$ cat src/rtl/alu_sweep_sequencer.sv
// alu_sweep_sequencer
//
// Steps the shared barrel-shifter/ALU datapath through all 16 combinations
// of the 2-bit shift amounts for operands A and B, under one ALU operation
// latched at start. After each select change the result is allowed to
// settle, then sampled. The block accumulates the sum of the samples and
// tracks the largest sample together with the index where it first appeared.
//
// Ports:
//   clk        system clock
//   rst        asynchronous, active-low reset
//   start      one-cycle request to begin a sweep (honoured only when idle)
//   abort      cancel a running sweep (ignored when idle)
//   step_en    pacing strobe; a new index is driven only when high
//   op_sel     ALU operation, latched at start
//   shift_mode shifter modes {B,A}, latched at start
//   alu_res    combinational ALU result for the current selects
//   sel_a      shift amount for shifter A  = {idx[2], idx[0]}
//   sel_b      shift amount for shifter B  = {idx[3], idx[1]}
//   alu_op     latched op_sel
//   bs_mode    latched shift_mode
//   idx        current sweep index 0..15
//   capture    one-cycle pulse in the cycle whose closing edge samples alu_res
//   busy       high from the cycle after an accepted start until completion
//   done       one-cycle pulse on normal completion
//   acc        sum of captured results
//   max_res    largest captured result
//   max_idx    index at which max_res was first captured
module alu_sweep_sequencer #(
    parameter int SETTLE = 2,
    parameter int RES_W  = 8
) (
    input  logic             clk,
    input  logic             rst,
    input  logic             start,
    input  logic             abort,
    input  logic             step_en,
    input  logic [1:0]       op_sel,
    input  logic [1:0]       shift_mode,
    input  logic [RES_W-1:0] alu_res,
    output logic [1:0]       sel_a,
    output logic [1:0]       sel_b,
    output logic [1:0]       alu_op,
    output logic [1:0]       bs_mode,
    output logic [3:0]       idx,
    output logic             capture,
    output logic             busy,
    output logic             done,
    output logic [11:0]      acc,
    output logic [RES_W-1:0] max_res,
    output logic [3:0]       max_idx
);

    typedef enum logic [2:0] {
        ST_IDLE,
        ST_DRIVE,
        ST_SETTLE,
        ST_CAPTURE,
        ST_DONE
    } state_t;

    state_t           state_reg;
    logic [3:0]       cnt_reg;
    logic [3:0]       idx_reg;
    logic [1:0]       sel_a_reg;
    logic [1:0]       sel_b_reg;
    logic [1:0]       alu_op_reg;
    logic [1:0]       bs_mode_reg;
    logic             capture_reg;
    logic             busy_reg;
    logic             done_reg;
    logic [11:0]      acc_reg;
    logic [RES_W-1:0] max_res_reg;
    logic [3:0]       max_idx_reg;

    logic [3:0]       idx_next;

    assign idx_next = idx_reg + 4'd1;

    always_ff @(posedge clk or negedge rst) begin
        if (!rst) begin
            state_reg   <= ST_IDLE;
            cnt_reg     <= 4'd0;
            idx_reg     <= 4'd0;
            sel_a_reg   <= 2'd0;
            sel_b_reg   <= 2'd0;
            alu_op_reg  <= 2'd0;
            bs_mode_reg <= 2'd0;
            capture_reg <= 1'b0;
            busy_reg    <= 1'b0;
            done_reg    <= 1'b0;
            acc_reg     <= 12'd0;
            max_res_reg <= '0;
            max_idx_reg <= 4'd0;
        end else begin
            // Pulses default low; they are raised only on the transition
            // into the state they mark, so they align with that state.
            capture_reg <= 1'b0;
            done_reg    <= 1'b0;

            if (state_reg == ST_IDLE) begin
                // start beats abort here simply because abort is not looked at.
                if (start) begin
                    alu_op_reg  <= op_sel;
                    bs_mode_reg <= shift_mode;
                    idx_reg     <= 4'd0;
                    sel_a_reg   <= 2'd0;
                    sel_b_reg   <= 2'd0;
                    acc_reg     <= 12'd0;
                    max_res_reg <= '0;
                    max_idx_reg <= 4'd0;
                    busy_reg    <= 1'b1;
                    state_reg   <= ST_DRIVE;
                end
            end else if (abort) begin
                // Abort takes priority over everything, including the
                // accumulate of a CAPTURE cycle; partial results are kept.
                busy_reg  <= 1'b0;
                state_reg <= ST_IDLE;
            end else begin
                case (state_reg)
                    ST_DRIVE: begin
                        if (step_en) begin
                            // Counter runs SETTLE-1 .. 0, giving SETTLE cycles.
                            cnt_reg   <= 4'(SETTLE - 1);
                            state_reg <= ST_SETTLE;
                        end
                    end
                    ST_SETTLE: begin
                        if (cnt_reg == 4'd0) begin
                            capture_reg <= 1'b1;
                            state_reg   <= ST_CAPTURE;
                        end else begin
                            cnt_reg <= cnt_reg - 4'd1;
                        end
                    end
                    ST_CAPTURE: begin
                        acc_reg <= acc_reg + 12'(alu_res);
                        // Strictly greater: ties keep the earliest index.
                        if (alu_res > max_res_reg) begin
                            max_res_reg <= alu_res;
                            max_idx_reg <= idx_reg;
                        end
                        if (idx_reg == 4'd15) begin
                            done_reg  <= 1'b1;
                            busy_reg  <= 1'b0;
                            state_reg <= ST_DONE;
                        end else begin
                            idx_reg   <= idx_next;
                            // Interleaved mapping: A takes the even bits,
                            // B the odd bits of the index.
                            sel_a_reg <= {idx_next[2], idx_next[0]};
                            sel_b_reg <= {idx_next[3], idx_next[1]};
                            state_reg <= ST_DRIVE;
                        end
                    end
                    ST_DONE: begin
                        state_reg <= ST_IDLE;
                    end
                    default: begin
                        state_reg <= ST_IDLE;
                    end
                endcase
            end
        end
    end

    assign sel_a   = sel_a_reg;
    assign sel_b   = sel_b_reg;
    assign alu_op  = alu_op_reg;
    assign bs_mode = bs_mode_reg;
    assign idx     = idx_reg;
    assign capture = capture_reg;
    assign busy    = busy_reg;
    assign done    = done_reg;
    assign acc     = acc_reg;
    assign max_res = max_res_reg;
    assign max_idx = max_idx_reg;

endmodule

$ cat config.mk
export PLATFORM = ihp-sg13g2
export DESIGN_NAME = alu_sweep_sequencer
export DESIGN_NICKNAME = d
export VERILOG_FILES = /design/src/rtl/alu_sweep_sequencer.sv
export SDC_FILE = /design/constraint.sdc
export NUM_CORES = 1
export LEC_CHECK = 0
export ABC_AREA = 1
export BUFFER_PORTS_ARGS = -buffer_cell sg13g2_buf_2
export CAP_MARGIN = 20
export CELL_PAD_IN_SITES_DETAIL_PLACEMENT = 1
export CELL_PAD_IN_SITES_GLOBAL_PLACEMENT = 1
export CORE_MARGIN = 30
export CORE_UTILIZATION = 45
export DETAILED_ROUTE_END_ITERATION = 8
export PLACE_DENSITY = 0.93
export SLEW_MARGIN = 20
export SYNTH_ARGS = -nofsm -noshare
export SYNTH_HDL_FRONTEND = slang
export SYNTH_SLANG_ARGS = --single-unit
$ cat constraint.sdc
create_clock -name clk -period 3.1 [get_ports clk]
set_input_delay 0.31 -clock clk [delete_from_list [all_inputs] [get_ports clk]]
set_output_delay 0.31 -clock clk [all_outputs]
set_load 0.01 [all_outputs]
==> metrics.cfg, run 1 <==
[run_status]
status = finished clean

[route]
vias_per_cell = 5.66
routedWlPerCell_um = 26.5
drt_iter0_markers = 96
postRouteAntennaNets = 0
drc = 0
totalWireLength_mm = 9.60
first_pass_iters = 4
via_count = 2049

[synthesis]
syn_inst = 286
synthTopCellsByArea = dfrbpq_1, nand2_1, inv_1, o21ai_1, nor2_1
syn_area_per_cell_um2 = 14.1
synth_area_mm2 = 0.00405
ys_seq_area_frac = 0.509
synth_flop_cell = dfrbpq_1
synth.most_common_cell = nand2_1
ys_warn_count = 1
ys_ff_latch = 42
yosys.area.top_type_share = 0.509
yosysTopAreaCell = dfrbpq_1
synthTopCellsByCount = nand2_1, inv_1, dfrbpq_1
yosysUniqueCellTypes = 22
syn_nets = 303

[global_routing]
grt-ovfl-total = 0
grt_pass1_vias = 2143
grt_use_total = 0.0547
grt_max_degree = 9
grt_pass1_wl_mm = 14.4
antenna_found_initial = 0

[final_layout]
regArea_mm2 = 0.00206
layout-drive-gt1-share = 0.199
fin_cells = 362
fin_nets = 375
n_fill_cell = 675
largest_reg_flops = 12
syn_to_final_growth_pct = 17.3
multiInputGateArea_mm2 = 0.00167
n_antenna_cell = 0

[setup_path]
path_class = reg -> reg
cp_max_fo = 8
crit_required_ns = 3.20
cp-start-kind = flip-flop
cp_data_arrival_time_ns = 1.82
critPathLaunch = state_reg[2]$_DFFE_PN0P_
end_kind = flip-flop
reg2reg_from = state_reg[2]$_DFFE_PN0P_

[timing]
slew_viol_final = 0
fmax_mhz = 584
fin_setup_tns_ns = 0
drv_fanout = 0
min_period_over_period = 0.552
setup_viol = 0
tightest_slew_ns = 0.295
finalHoldViolCount = 0
fin_skew_ns = 0.00355
finalCriticalPeriod_ns = 1.71
slew-limit-headroom = 0.882
rsz0062_at_grt = no

[placement]
numPortBuffers = 55
dp_cells = 347
gp_congestion = 0.522
dp_hpwl_mm = 8.01

[cts]
cts_resized = 0
clkLatencyLatePin_ns = 0.23
clk_pin_slew_worst_paths_ns = 0.05
root_buffer = buf_4
htreeDepth = 3
ctsHoldBuffers = 0
postCtsSetupBuffers = 0
cts_made_buffers = 9
clock_sinks = 42
clockBufferDepth = 2
cts_tree = done

[floorplanning]
chipWidth_um = 155
nWellTaps = 0
die_y_um = 155
start_util = 0.453
io_pins = 56
core_mm2 = 0.00894
die_area_mm2 = 0.0240
num_rows = 25

[power_and_ir_drop]
ir_drop_uv = 3630
p_leak_nw = 241
power_density_mw_per_mm2 = 414

[flow_run]
cap_violations = 0

[worst_hold_path]
min_path_type = in -> reg
hold_start = abort

==> cell usage in the layout (no fill, tap or decap), drive strengths merged <==
| cell | n |
|---|---|
| nor2b | 6 |
| mux2 | 5 |
| o21ai | 28 |
| nand3 | 10 |
| buf | 76 |
| a21oi | 18 |
| dfrbpq | 42 |
| and2 | 3 |
| nor3 | 13 |
| nand4 | 3 |
| xor2 | 1 |
| a21o | 1 |
| nor2 | 30 |
| nand2b | 7 |
| a22oi | 4 |
| inv | 56 |
| nand2 | 55 |
| nand3b | 4 |
==> power by group <==
group	switching, W	internal [W]	total, W
Combinational	0.000394	0.000253	0.000647
Sequential	0.0000887	0.000989	0.00108
Clock	0.000126	0.000113	0.000239
Total	0.000609	0.00135	0.00196
==> metal layers <==
layer / vias to the layer above / share of wire / wire [um] / global-route usage
Metal1: 1093 / - / - / -
Metal2: 927 / 0.56 / 5400 / 0.144
Metal3: 27 / 0.41 / 3980 / 0.0819
Metal4: 2 / 0.021 / 198 / 0
Metal5: - / 0.0028 / 27 / 0
==> final cells by class <==
type,count,area share
Sequential cell,42,0.434
Multi-Input combinational cell,188,0.351
Timing Repair Buffer,67,0.124
Inverter,50,0.0574
Clock buffer,9,0.0275
Clock inverter,6,0.00688
==> through the flow <==
| stage | hold slack, ns | cell area, um2 | setup WS [ns] | power [W] | utilization |
|---|---|---|---|---|---|
| 6_report | 0.242 | 4740 | 1.39 | 0.00196 | 0.531 |
| 4_1_cts | 0.232 | 4740 | 1.39 | 0.00199 | 0.531 |
| 3_3_place_gp | 0.270 | 4580 | 1.48 | 0.00171 | 0.513 |
| 5_1_grt | 0.222 | 4740 | 1.25 | 0.00209 | 0.531 |
| 3_5_place_dp | 0.267 | 4580 | 1.40 | 0.00175 | 0.513 |
| 2_1_floorplan | 0.257 | 4050 | 1.79 | 0.00147 | - |
==> critical path, stage by stage (launching register included) <==
cell and delay [ns]:
dfrbpq_1 0.21, nor2_1 0.09, nand2_1 0.19, nor2_1 0.21, nor2_2 0.08, buf_1 0.17
a21oi_1 0.10, nand2b_1 0.12, nand2_2 0.11, buf_1 0.21, o21ai_1 0.10
==> final timing paths <==
| check | end | slack [ns] | cells after the start |
|---|---|---|---|
| setup reg to reg | max_res[1]$_DFFE_PN0P_ | 1.39 | 10 |
| hold / removal | capture$_DFF_PN0_ | 0.24 | 2 |
| setup / recovery | max_res[1]$_DFFE_PN0P_ | 1.39 | 10 |
| max in group asynchronous | acc[7]$_DFFE_PN0P_ | 2.00 | 5 |
| min in group asynchronous | capture$_DFF_PN0_ | 0.29 | 1 |
| hold reg to reg | cnt_reg[3]$_DFFE_PN0P_ | 0.28 | 1 |
==> cell families after synthesis <==
group           share of synthesized area
compound gates                      0.117
flops                               0.509
xor+xnor                          0.00359
buf+inv                            0.0798
mux                                0.0224
simple gates                        0.269
No activity file was read; power rests on OpenSTA's default activity.
==> run 2, diff against run 1 <==
--- a/config.mk
+++ b/config.mk
@@ -5,15 +5,15 @@
 export SDC_FILE = /design/constraint.sdc
 export NUM_CORES = 1
 export LEC_CHECK = 0
-export ABC_AREA = 1
+export ABC_AREA = 0
 export BUFFER_PORTS_ARGS = -buffer_cell sg13g2_buf_2
 export CAP_MARGIN = 20
 export CELL_PAD_IN_SITES_DETAIL_PLACEMENT = 1
 export CELL_PAD_IN_SITES_GLOBAL_PLACEMENT = 1
 export CORE_MARGIN = 30
-export CORE_UTILIZATION = 45
+export CORE_UTILIZATION = 39
 export DETAILED_ROUTE_END_ITERATION = 8
-export PLACE_DENSITY = 0.93
+export PLACE_DENSITY = 0.83
 export SLEW_MARGIN = 20
 export SYNTH_ARGS = -nofsm -noshare
 export SYNTH_HDL_FRONTEND = slang
==> constraint.sdc (replaced) <==
create_clock -name clk -period 1.42 [get_ports clk]
set_input_delay 0.142 -clock clk [delete_from_list [all_inputs] [get_ports clk]]
set_output_delay 0.142 -clock clk [all_outputs]
set_load 0.01 [all_outputs]
==> metrics.cfg, run 2 <==
[final_layout]
n_fill_cell = 824
fin_cells = 374
n_antenna_cell = 0
syn_to_final_growth_pct = 13.8
final_cell_mix = buf_2, dfrbpq_1, o21ai_1
fin_nets = 387
fin_util = 0.456
largest_reg_flops = 12
layout-drive-gt1-share = 0.230
final_common_cell = buf_2

[global_routing]
grt_use_metal4 = 0.000946
grt-ovfl-total = 0
grt_most_used_layer = Metal2
antenna_found_initial = 0
metal3_usage = 0.0831
grt_use_total = 0.0522
grt_pass1_wl_mm = 16.5
grtUsagemetal2 = 0.130
grt_max_degree = 9
grt_pass1_vias = 2434

[floorplanning]
io_pins = 56
num_rows = 28
chipWidth_um = 168
die_area_mm2 = 0.0284
nWellTaps = 0
die_y_um = 168
core_mm2 = 0.0114
start_util = 0.401

[route]
postRouteAntennaNets = 0
routedWlPerCell_um = 28.6
first_pass_iters = 4
drc = 0
drt_iter0_markers = 96
totalWireLength_mm = 10.7
vias_per_cell = 6.15
via_count = 2299

[power_and_ir_drop]
power_density_mw_per_mm2 = 685
ir_drop_uv = 8130
p_leak_nw = 377

[setup_path]
end_kind = flip-flop
reg2reg_from = max_res[3]$_DFFE_PN0P_
cp_max_fo = 5
cp_data_arrival_time_ns = 1.44
path_class = reg -> reg
r2r_cells = 7
cp-start-kind = flip-flop
reg2reg_to = max_idx[3]$_DFFE_PN0P_
rrSetupSlack_ns = 0.09
crit_required_ns = 1.53

[synthesis]
synth_area_mm2 = 0.00458
yosysUniqueCellTypes = 34
syn_inst = 294
ys_seq_area_frac = 0.449
ys_warn_count = 1
yosysTopAreaCell = dfrbpq_1
synth_flop_cell = dfrbpq_1
synthTopCellsByCount = dfrbpq_1, o21ai_1, nor2_1
syn_nets = 311
synthTopCellsByArea = dfrbpq_1, o21ai_1, a21oi_1, nor2_1, nand2_1
ys_ff_latch = 42
yosys.area.top_type_share = 0.449
syn_area_per_cell_um2 = 15.6
synth.most_common_cell = dfrbpq_1

[timing]
min_period_over_period = 0.937
slew-limit-headroom = 0.908
setup_viol = 0
fin_skew_ns = 0.00866
finalHoldViolCount = 0
fmax_mhz = 752
tightest_slew_ns = 0.230
drv_fanout = 0
finalCriticalPeriod_ns = 1.33
slew_viol_final = 0

[flow_run]
cap_violations = 0

[worst_hold_path]
hold_path_depth = 2
min_path_type = in -> reg
hold_end = done$_DFF_PN0_
hold_start = abort

[run_status]
status = finished clean

[placement]
gp_congestion = 0.523
numPortBuffers = 55
dp_cells = 357
dp_hpwl_mm = 8.41

[cts]
htreeDepth = 3
cts_made_buffers = 9
root_buffer = buf_4
clk_pin_slew_worst_paths_ns = 0.05
clockBufferDepth = 2
clock_sinks = 42
clkLatencyLatePin_ns = 0.24
cts_tree = done

run 2: final cells by class:
class	count	area (um2)	share of cell area
inverter	25	149	0.0285
clock inverter	6	32.7	0.00626
sequential	42	2060	0.395
multi-input combinational	210	2120	0.407
clock buffer	9	131	0.0251
timing repair buffer	82	720	0.138
run 2: power by group:
group | switching (W) | internal, W
clock network | 0.000287 | 0.000245
logic | 0.000528 | 0.000420
registers | 0.000165 | 0.00192
run 2: stage by stage:
stage	hold WS [ns]	setup slack, ns	total power (W)	TNS (ns)	area, um2
after detailed placement	0.293	0.00896	0.00307	0	5030
after floorplan	0.231	0.172	0.00268	0	4580
after global placement	0.286	0.0819	0.00304	0	5030
final	0.0888	0.0899	0.00357	0	5210
after global routing	0.0653	-0.0116	0.00378	-0.0218	5210
after CTS	0.0807	0.0245	0.00360	0	5190
run 2: how the worst max path moves through the flow:
| stage | startpoint | end | slack [ns] | cells past startpoint |
|---|---|---|---|---|
| final | max_res[3]$_DFFE_PN0P_ | max_idx[3]$_DFFE_PN0P_ | 0.09 | 7 |
| after global placement | alu_res[1] | acc[11]$_DFFE_PN0P_ | 0.08 | 9 |
| after global routing | acc[1]$_DFFE_PN0P_ | acc[11]$_DFFE_PN0P_ | -0.01 | 8 |
| after detailed placement | alu_res[1] | acc[10]$_DFFE_PN0P_ | 0.009 | 9 |
| after CTS | acc[1]$_DFFE_PN0P_ | acc[11]$_DFFE_PN0P_ | 0.02 | 8 |
| after floorplan | state_reg[1]$_DFFE_PN0P_ | max_idx[0]$_DFFE_PN0P_ | 0.17 | 9 |
run 2: critical path, stage by stage, from the launching register on:
cell      delay [ns]
dfrbpq_1        0.22
xor2_1          0.13
or4_1           0.22
a21o_1          0.12
a221oi_1        0.19
buf_1           0.20
nand2_2         0.07
o21ai_1         0.05
run 2: timing repair:
action / in CTS / in global routing
resized for setup: 0 / 3
hold buffers: 0 / 0
setup endpoints to repair: 0 / 6
setup buffers: 0 / 2
run 2: cell families after synthesis:
| kind of cell | synth area share |
|---|---|
| buffers and inverters | 0.0883 |
| multiplexers | 0.0238 |
| AND/OR/NAND/NOR | 0.240 |
| AO/OA/AOI/OAI | 0.154 |
| XOR/XNOR | 0.0444 |
| flip-flops | 0.449 |
run 2: metal layers:
layer | vias up | wire length, um | part of all wire
Metal4 | 0 | 122 | 0.011
Metal1 | 1183 | - | -
Metal3 | 25 | 4910 | 0.46
Metal2 | 1091 | 5670 | 0.53
Metal5 | - | 0 | 0
